`src/rtl/serial_add_pkg.sv`:
```
// Shared types and defaults for the bit-serial adder sequencer.
package serial_add_pkg;

    typedef enum logic [1:0] {
        IDLE = 2'd0,
        RUN  = 2'd1,
        DONE = 2'd2
    } state_t;

    localparam int SERIAL_ADD_W = 8;

endpackage

```
`src/rtl/serial_fa_slice.sv`:
```
// Combinational 1-bit full adder shared by the serial sequencer.
module serial_fa_slice (
    input  logic a,
    input  logic b,
    input  logic ci,
    output logic s,
    output logic co
);

    assign s  = a ^ b ^ ci;
    assign co = (a & b) | (a & ci) | (b & ci);

endmodule

```
`src/rtl/serial_add_ctrl.sv`:
```
// Bit-serial adder sequencer: one full-adder slice per clock, LSB first.
// Optional macro SERIAL_ADD_SUB_EN adds a 'sub' port for a - b (two's complement).
module serial_add_ctrl
    import serial_add_pkg::*;
#(
    parameter int W     = SERIAL_ADD_W,
    parameter int CNT_W = $clog2(W)
) (
    input  logic         clk,
    input  logic         rst,
    input  logic         start,
    input  logic [W-1:0] a,
    input  logic [W-1:0] b,
    input  logic         cin,
`ifdef SERIAL_ADD_SUB_EN
    input  logic         sub,
`endif
    output logic         busy,
    output logic         done,
    output logic [W-1:0] sum,
    output logic         cout
);

    localparam logic [CNT_W-1:0] LAST_BIT = CNT_W'(W - 1);

    state_t           r_state;
    logic [W-1:0]     r_sha;
    logic [W-1:0]     r_shb;
    logic [W-2:0]     r_shs;
    logic             r_carry;
    logic [CNT_W-1:0] r_cnt;
    logic             r_busy;
    logic             r_done;
    logic [W-1:0]     r_sum;
    logic             r_cout;

    logic             w_sub;
    logic             w_sub_load;
    logic             w_bin;
    logic             w_s;
    logic             w_co;
    logic [W-1:0]     w_asm;

`ifdef SERIAL_ADD_SUB_EN
    logic r_sub;
    assign w_sub      = r_sub;
    assign w_sub_load = sub;
`else
    assign w_sub      = 1'b0;
    assign w_sub_load = 1'b0;
`endif

    // Subtraction inverts B at the slice input; the +1 comes from the carry FF.
    assign w_bin = r_shb[0] ^ w_sub;

    serial_fa_slice u_slice (
        .a  (r_sha[0]),
        .b  (w_bin),
        .ci (r_carry),
        .s  (w_s),
        .co (w_co)
    );

    // The new bit enters at the MSB; after W shifts the word is fully assembled.
    assign w_asm = {w_s, r_shs};

    always_ff @(posedge clk or posedge rst) begin
        if (rst) begin
            r_state <= IDLE;
            r_sha   <= '0;
            r_shb   <= '0;
            r_shs   <= '0;
            r_carry <= 1'b0;
            r_cnt   <= '0;
            r_busy  <= 1'b0;
            r_done  <= 1'b0;
            r_sum   <= '0;
            r_cout  <= 1'b0;
`ifdef SERIAL_ADD_SUB_EN
            r_sub   <= 1'b0;
`endif
        end else begin
            r_done <= 1'b0;
            case (r_state)
                IDLE: begin
                    if (start) begin
                        r_sha   <= a;
                        r_shb   <= b;
                        r_carry <= cin | w_sub_load;
                        r_cnt   <= '0;
                        r_busy  <= 1'b1;
                        r_state <= RUN;
`ifdef SERIAL_ADD_SUB_EN
                        r_sub   <= sub;
`endif
                    end
                end
                RUN: begin
                    r_sha   <= r_sha >> 1;
                    r_shb   <= r_shb >> 1;
                    r_shs   <= w_asm[W-1:1];
                    r_carry <= w_co;
                    r_cnt   <= r_cnt + CNT_W'(1);
                    // Publish on the final bit so sum/cout stay frozen while running.
                    if (r_cnt == LAST_BIT) begin
                        r_sum   <= w_asm;
                        r_cout  <= w_co;
                        r_done  <= 1'b1;
                        r_state <= DONE;
                    end
                end
                DONE: begin
                    r_busy  <= 1'b0;
                    r_state <= IDLE;
                end
                default: begin
                    r_busy  <= 1'b0;
                    r_state <= IDLE;
                end
            endcase
        end
    end

    assign busy = r_busy;
    assign done = r_done;
    assign sum  = r_sum;
    assign cout = r_cout;

endmodule

```
`config.mk`:
```
export PLATFORM = ihp-sg13g2
export DESIGN_NAME = serial_add_ctrl
export DESIGN_NICKNAME = d
export VERILOG_FILES = /design/src/rtl/serial_add_pkg.sv /design/src/rtl/serial_fa_slice.sv /design/src/rtl/serial_add_ctrl.sv
export SDC_FILE = /design/constraint.sdc
export NUM_CORES = 1
export LEC_CHECK = 0
export BUFFER_PORTS_ARGS = -buffer_cell sg13g2_buf_1
export CORE_MARGIN = 20
export CORE_UTILIZATION = 45
export DETAILED_ROUTE_END_ITERATION = 16
export PLACE_DENSITY = 0.68
export SLEW_MARGIN = 40
export SYNTH_ARGS = -nofsm -noshare
export SYNTH_HDL_FRONTEND = slang
export SYNTH_SLANG_ARGS = --single-unit
```
`constraint.sdc`:
```
create_clock -name clk -period 1.5 [get_ports clk]
set_input_delay 0.225 -clock clk [delete_from_list [all_inputs] [get_ports clk]]
set_output_delay 0.225 -clock clk [all_outputs]
set_load 0.03 [all_outputs]
```
==> results.yml, run 1 <==
power_and_ir_drop:
  p_leak_nw: 210
  p_per_area_nw_per_um2: 1120
  ir_worst_vdd_mv: 7.35
logic_synthesis:
  synth-xor-area-share_pct: 0.910
  synth_compound_area_share_pct: 4.66
  synth_area_leaders: "dfrbpq_1, mux2_1, mux2_2, o21ai_1, inv_1"
  synthFlopType: "dfrbpq_1"
  yosysMostFrequentCell: "dfrbpq_1"
  synth_simple_gate_area_share_pct: 4.49
  ys_seq_area_share_pct: 61.4
  syn_area_um2: 3190
  syn_nets: 150
  synth_seq_cells: 40
  synth_cells: 130
  netlist.area_leader.share_pct: 61.4
  ys_warn_count: 1
  synth_top_cell_by_area: "dfrbpq_1"
  synth_comb_area_leader: "multiplexers"
  synthMuxAreaShare_pct: 24.9
  synth_common_cells: "dfrbpq_1, mux2_1, o21ai_1"
  syn_avg_cell_area_um2: 24.5
  synth_cell_types: 22
finish:
  areaGrowthSynthToFinish_pct: 12.1
  diodes: 0
  drive_gt1_share_pct: 11.9
  nFillCells: 376
  nets: 199
  final_cells: 177
global_routing:
  overflow: 0
  antenna_found_initial: 0
  groute.usage.overall_pct: 4.75
  grt_pass1_vias: 1232
  grt_pass1_wl_mm: 8.02
  grt_max_degree: 9
critical_path:
  path_cells: "nand2b_1, buf_1, buf_1, a21oi_1, o21ai_1, o21ai_1"
  worst_path_largest_cell_delay_ns: 0.25
  critical_path.max_fanout: 8
  crit_arrival_ns: 1.18
  critPathSlowestCell: "dfrbpq_1"
  cp.required_ns: 1.61
  end_kind: "flop"
  worst-setup-path-type: "reg -> reg"
  worstSetupStartpointType: "flop"
floorplanning:
  num_rows: 21
  core_um2: 6670
  start_util_pct: 47.8
  ioPinCount: 31
  die_y_um: 124
  die_w_um: 124
  dieArea_um2: 15400
  nWellTaps: 0
clocking:
  clock-root-buffer: "buf_4"
  cts_setup_buffers: 0
  cts_hold_buf: 0
  numCtsBuffers: 9
  cts_resized: 0
  h-tree-depth: 3
  ctsLongestPathBuffers: 2
  cts_tree: "done"
  cts_sinks: 40
  clkTransAtPathRegs_ns: 0.04
  insertion_delay_ns: 0.22
sta:
  fin_worst_skew_ns: 0.00453
  setup_viol_count_final: 0
  tns_ns: 0
  hold_slack_ns: 0.184
  tightest_slew_ns: 0.301
  drv_fanout: 0
  slew_headroom_pct: 88.0
  max_freq_mhz: 933
  fin_crit_ns: 1.07
  post-route-period-util_pct: 71.5
  fin_ws_ns: 0.428
  rsz0062_at_grt: "false"
  slew_viol_final: 0
  final_hold_viol_count: 0
placement:
  dp_cells: 168
  gp_congestion: 0.503
  post-dp-hpwl_mm: 3.77
  pre_cts_ws_ns: 0.415
  portBuffers: 30
drt:
  drtAntennaViolNets: 0
  first_iter_violations: 49
  drcViolationCount: 0
  num_vias: 1087
  drt-pass1-iter-count: 4
  viasPerCell: 6.14
  post_drt_wl_per_cell_um: 27.7
  wl_mm: 4.91
worst_hold_path:
  hp-class: "in -> reg"
status:
  status: "completed"
flow_run:
  maxCapViolations: 0
## worst max-delay path, delay by kind of cell (launching register included)
| kind | cells | cell delay [ns] |
|---|---|---|
| DFF | 1 | 0.25 |
| and+or+nand+nor | 1 | 0.11 |
| AOI/OAI and AO/OA | 3 | 0.23 |
| buffers and inverters | 2 | 0.37 |
## power breakdown
group / switching (mW) / internal [mW]
Clock: 0.224 / 0.220
Sequential: 0.213 / 2.12
Combinational: 0.510 / 0.708
## stage by stage
step	power (mW)	util [%]	area [um2]
after floorplan	3.31	-	3190
after detailed placement	3.58	51.6	3440
after global routing	4.19	53.6	3570
after global placement	3.51	51.6	3440
final	3.99	53.6	3570
after CTS	4.03	53.6	3570
## final timing paths
check	from	endpoint	slack, ns	cells after the start
min in group asynchronous	rst	r_shs[6]	0.26	2
worst min register to register	r_sha[7]	r_sha[7]	0.29	2
max in group asynchronous	rst	r_shb[6]	0.77	4
worst min-delay path	a[7]	r_sha[7]	0.18	3
worst max register to register	r_state[1]	r_cnt[2]	0.43	6
worst max-delay path	r_state[1]	r_cnt[2]	0.43	6
## sequential cells by signal, summed over array words and instances (netlist names)
name / flops
r_cnt: 3
r_shs: 7
r_shb: 8
r_sha: 8
sum: 8
r_carry: 1
cout: 1
busy: 1
done: 1
r_state: 2
## layout make-up
type / count / area [um2] / area share [%]
Timing Repair Buffer: 44 / 325 / 9.09
Clock buffer: 9 / 131 / 3.65
Sequential cell: 40 / 1960 / 54.8
Inverter: 8 / 43.5 / 1.22
Multi-Input combinational cell: 76 / 1120 / 31.2
## cells in the final DEF (no fill, tap or decap), types with 3 or more instances in the layout
| cell type | count |
|---|---|
| buf_1 | 41 |
| buf_2 | 3 |
| buf_4 | 9 |
| dfrbpq_1 | 40 |
| inv_1 | 8 |
| mux2_1 | 35 |
| mux2_2 | 8 |
| nand2_1 | 5 |
| nand2b_1 | 4 |
| o21ai_1 | 9 |
## kinds of logic after synthesis
family | Yosys count
muxes | 43
DFF | 40
and+or+nand+nor | 16
AOI/OAI and AO/OA | 15
buffers and inverters | 14
xor gates and xnor gates | 2
## routing by layer
metal	GRT usage, %	wire length, um	vias to the layer above
Metal3	7.24	2150	10
Metal5	0	0	-
Metal4	0	53	0
Metal2	12.4	2710	493
Metal1	-	-	584
Power figures use the tool's default switching activity.
==> inputs of run 2 (changes only) <==
==> constraint.sdc (replaced) <==
create_clock -name clk -period 1.1 [get_ports clk]
set_input_delay 0.165 -clock clk [delete_from_list [all_inputs] [get_ports clk]]
set_output_delay 0.165 -clock clk [all_outputs]
set_load 0.03 [all_outputs]
==> results.yml, run 2 (same netlist as run 1, synthesis figures left out) <==
sta:
  drv_fanout: 0
  setup_viol_count_final: 0
  final_hold_viol_count: 0
  fin_worst_skew_ns: 0.00474
  tns_ns: 0
  fin_crit_ns: 1.00
  max_freq_mhz: 998
  tightest_slew_ns: 0.243
  rsz0062_at_grt: "false"
  slew_headroom_pct: 90.3
  post-route-period-util_pct: 91.1
  slew_viol_final: 0
floorplanning:
  die_w_um: 124
  nWellTaps: 0
  die_y_um: 124
  dieArea_um2: 15400
  start_util_pct: 47.8
  ioPinCount: 31
  num_rows: 21
  core_um2: 6670
clocking:
  cts_hold_buf: 0
  insertion_delay_ns: 0.22
  cts_sinks: 40
  cts_resized: 0
  clkTransAtPathRegs_ns: 0.04
  clock-root-buffer: "buf_4"
  h-tree-depth: 3
  cts_setup_buffers: 0
  numCtsBuffers: 9
  cts_tree: "done"
  ctsLongestPathBuffers: 2
critical_path:
  path_cells: "nor2b_2, nand4_1, buf_2, mux2_2"
  crit_arrival_ns: 1.11
  cp.required_ns: 1.20
  reg2regPathDepth: 4
  critical_path.max_fanout: 8
  worst_path_largest_cell_delay_ns: 0.26
  critPathSlowestCell: "dfrbpq_1"
  worst-setup-path-type: "reg -> reg"
  end_kind: "flop"
  worstSetupStartpointType: "flop"
placement:
  post-dp-hpwl_mm: 3.80
  placed_area_um2: 3460
  gp_congestion: 0.502
  portBuffers: 30
global_routing:
  antenna_found_initial: 0
  overflow: 0
  grt_pass1_vias: 1226
  groute.usage.overall_pct: 4.60
  grt_pass1_wl_mm: 7.78
  grt_max_degree: 9
worst_hold_path:
  hp-class: "in -> reg"
  whs_path_depth: 3
drt:
  routed-wl-metal4_um: 47
  first_iter_violations: 52
  wl_metal3_mm: 2.23
  drt-pass1-iter-count: 4
  metal2_length_mm: 2.60
  drtAntennaViolNets: 0
  top_layer: "Metal5"
  drcViolationCount: 0
  post_drt_wl_per_cell_um: 27.3
  viasPerCell: 6.22
  num_vias: 1114
  wl_mm: 4.89
power_and_ir_drop:
  p_per_area_nw_per_um2: 1510
  ir_worst_vdd_mv: 8.51
  p_leak_nw: 216
finish:
  final_cell_mix: "buf_1, dfrbpq_1, mux2_1"
  areaGrowthSynthToFinish_pct: 12.6
  fin_area_um2: 3590
  layout_commonest_cell: "buf_1"
  drive_gt1_share_pct: 12.3
  nets: 201
  diodes: 0
status:
  status: "completed"
flow_run:
  maxCapViolations: 0
## run 2: changes by cell type in the layout (fill, tap and decap cells not counted), sizes merged
cell / change
buf: +2
## run 2: path summary, 6_finish.rpt
check,start,endpoint,slack [ns]
max reg2reg,r_state[0],sum[5],0.1
max in group asynchronous,rst,sum[0],0.43
min,a[7],r_sha[7],0.13
min reg2reg,cout,cout,0.29
min in group asynchronous,rst,r_shs[3],0.30
max,r_state[0],sum[5],0.1
## run 2: critical path: cells and delay by family, from the launching register on
family	cells	cell delay, ns
mux	1	0.16
flops	1	0.26
buf+inv	1	0.17
simple gates	2	0.29
## run 2: through the flow
stage	total power, mW	hold slack, ns	util [%]	setup WS, ns	instances
2_1_floorplan	4.52	0.262	-	0.0307	130
6_report	5.43	0.127	53.9	0.0979	179
5_1_grt	5.68	0.118	53.9	0.0106	179
3_3_place_gp	4.79	0.278	51.7	0.136	168
4_1_cts	5.47	0.124	53.9	0.0915	179
3_5_place_dp	4.88	0.283	51.9	0.105	170
## run 2: cell type report
cell class / instances / area, um2
fill: 350 / 3080
sequential: 40 / 1960
inverter: 8 / 43.5
multi-input combinational: 76 / 1120
clock buffer: 9 / 131
timing repair buffer: 46 / 341
## run 2: where the power goes
part           internal [mW]  total (mW)  switching [mW]
logic                  0.970        1.66           0.688
registers               2.89        3.18           0.290
clock network          0.299       0.594           0.295
total                   4.16        5.43            1.27
## run 2: layer usage
metal / global-route usage (%) / vias up
Metal1: - / 585
Metal2: 11.6 / 511
Metal3: 7.36 / 15
Metal4: 0 / 3
Metal5: 0 / -
==> inputs of run 3 (changes only) <==
--- a/config.mk
+++ b/config.mk
@@ -6,7 +6,6 @@
 export NUM_CORES = 1
 export LEC_CHECK = 0
 export BUFFER_PORTS_ARGS = -buffer_cell sg13g2_buf_1
-export CORE_MARGIN = 20
 export CORE_UTILIZATION = 45
 export DETAILED_ROUTE_END_ITERATION = 16
 export PLACE_DENSITY = 0.68
==> results.yml, run 3 (same netlist as run 1, synthesis figures left out) <==
clocking:
  clock-root-buffer: "buf_4"
  h-tree-depth: 3
  cts_sinks: 40
  insertion_delay_ns: 0.23
  cts_tree: "done"
  numCtsBuffers: 9
  clkTransAtPathRegs_ns: 0.04
  cts_setup_buffers: 0
  cts_resized: 0
  cts_hold_buf: 0
  ctsLongestPathBuffers: 2
floorplanning:
  die_w_um: 119
  ioPinCount: 31
  core_um2: 6630
  dieArea_um2: 14200
  start_util_pct: 48.1
  die_y_um: 119
  num_rows: 21
  nWellTaps: 0
finish:
  nets: 199
  drive_gt1_share_pct: 14.1
  areaGrowthSynthToFinish_pct: 13.3
  layout_commonest_cell: "dfrbpq_1"
  diodes: 0
  final_cell_mix: "dfrbpq_1, buf_1, mux2_1"
  fin_area_um2: 3610
critical_path:
  crit_start: "r_state[0]"
  cp-endpoint: "sum[4]"
  worst-setup-path-type: "reg -> reg"
  rrSetupSlack_ns: 0.12
  cp.required_ns: 1.21
  reg2reg_from: "r_state[0]"
  worstSetupStartpointType: "flop"
  reg2regPathDepth: 4
  end_kind: "flop"
  critical_path.max_fanout: 8
  r2r_end: "sum[4]"
  crit_arrival_ns: 1.08
global_routing:
  overflow: 0
  grt_pass1_vias: 1226
  antenna_found_initial: 0
  grt_max_degree: 9
  groute.usage.overall_pct: 5.02
  grt_pass1_wl_mm: 7.60
sta:
  drv_fanout: 0
  fin_worst_skew_ns: 0.00362
  fin_crit_ns: 0.976
  post-route-period-util_pct: 88.7
  max_freq_mhz: 1020
  final_hold_viol_count: 0
  slew_headroom_pct: 90.7
  setup_viol_count_final: 0
  slew_viol_final: 0
  tns_ns: 0
  fin_ws_ns: 0.124
  tightest_slew_ns: 0.233
  rsz0062_at_grt: "false"
drt:
  drcViolationCount: 0
  wl_metal3_mm: 2.14
  drt-pass1-iter-count: 4
  first_iter_violations: 41
  routed-wl-metal4_um: 10
  wl_mm: 4.65
  post_drt_wl_per_cell_um: 26.3
  metal2_length_mm: 2.50
  drtAntennaViolNets: 0
  viasPerCell: 6.14
  num_vias: 1087
power_and_ir_drop:
  p_leak_nw: 211
  ir_worst_vdd_mv: 16.8
  p_per_area_nw_per_um2: 1500
placement:
  placed_area_um2: 3480
  gp_congestion: 0.502
  portBuffers: 30
  pre_cts_ws_ns: 0.0735
  post-dp-hpwl_mm: 3.50
worst_hold_path:
  hp-class: "in -> reg"
  min-delay-start: "a[7]"
flow_run:
  maxCapViolations: 0
status:
  status: "completed"
run 3: critical path, stage by stage (launching register included):
cell      delay [ns]
dfrbpq_2        0.23
nor2b_2         0.13
nand4_1         0.19
buf_2           0.17
mux2_1          0.14
run 3: area by class of cell:
| type | count | area [um2] |
|---|---|---|
| Fill cell | 353 | 3020 |
| Sequential cell | 40 | 1960 |
| Multi-Input combinational cell | 76 | 1120 |
| Timing Repair Buffer | 44 | 361 |
| Clock buffer | 9 | 131 |
| Inverter | 8 | 43.5 |
run 3: worst min path at each step:
| stage | depth (start not counted) | endpoint |
|---|---|---|
| 3_3_place_gp | 2 | cout |
| 4_1_cts | 3 | r_sha[7] |
| 3_5_place_dp | 2 | r_sha[7] |
| 2_1_floorplan | 2 | r_sha[7] |
| 6_report | 3 | r_sha[7] |
| 5_1_grt | 3 | r_sha[7] |
run 3: where the power goes:
part	internal (mW)	switching (mW)
Combinational	0.989	0.673
Clock	0.299	0.305
Sequential	2.89	0.278
Total	4.18	1.26
run 3: metal layers:
metal / vias up / GRT usage (%) / share of wire, %
Metal1: 585 / - / -
Metal5: - / 0 / 0
Metal2: 498 / 12.4 / 54
Metal3: 4 / 8.21 / 46
Metal4: 0 / 0 / 0.22
run 3: metrics by stage:
stage	util, %	power (mW)	hold WS [ns]	instances
2_1_floorplan	-	4.52	0.262	130
3_3_place_gp	52.5	4.81	0.278	168
3_5_place_dp	52.5	4.87	0.282	168
4_1_cts	54.4	5.49	0.119	177
5_1_grt	54.5	5.76	0.125	177
6_report	54.5	5.43	0.134	177
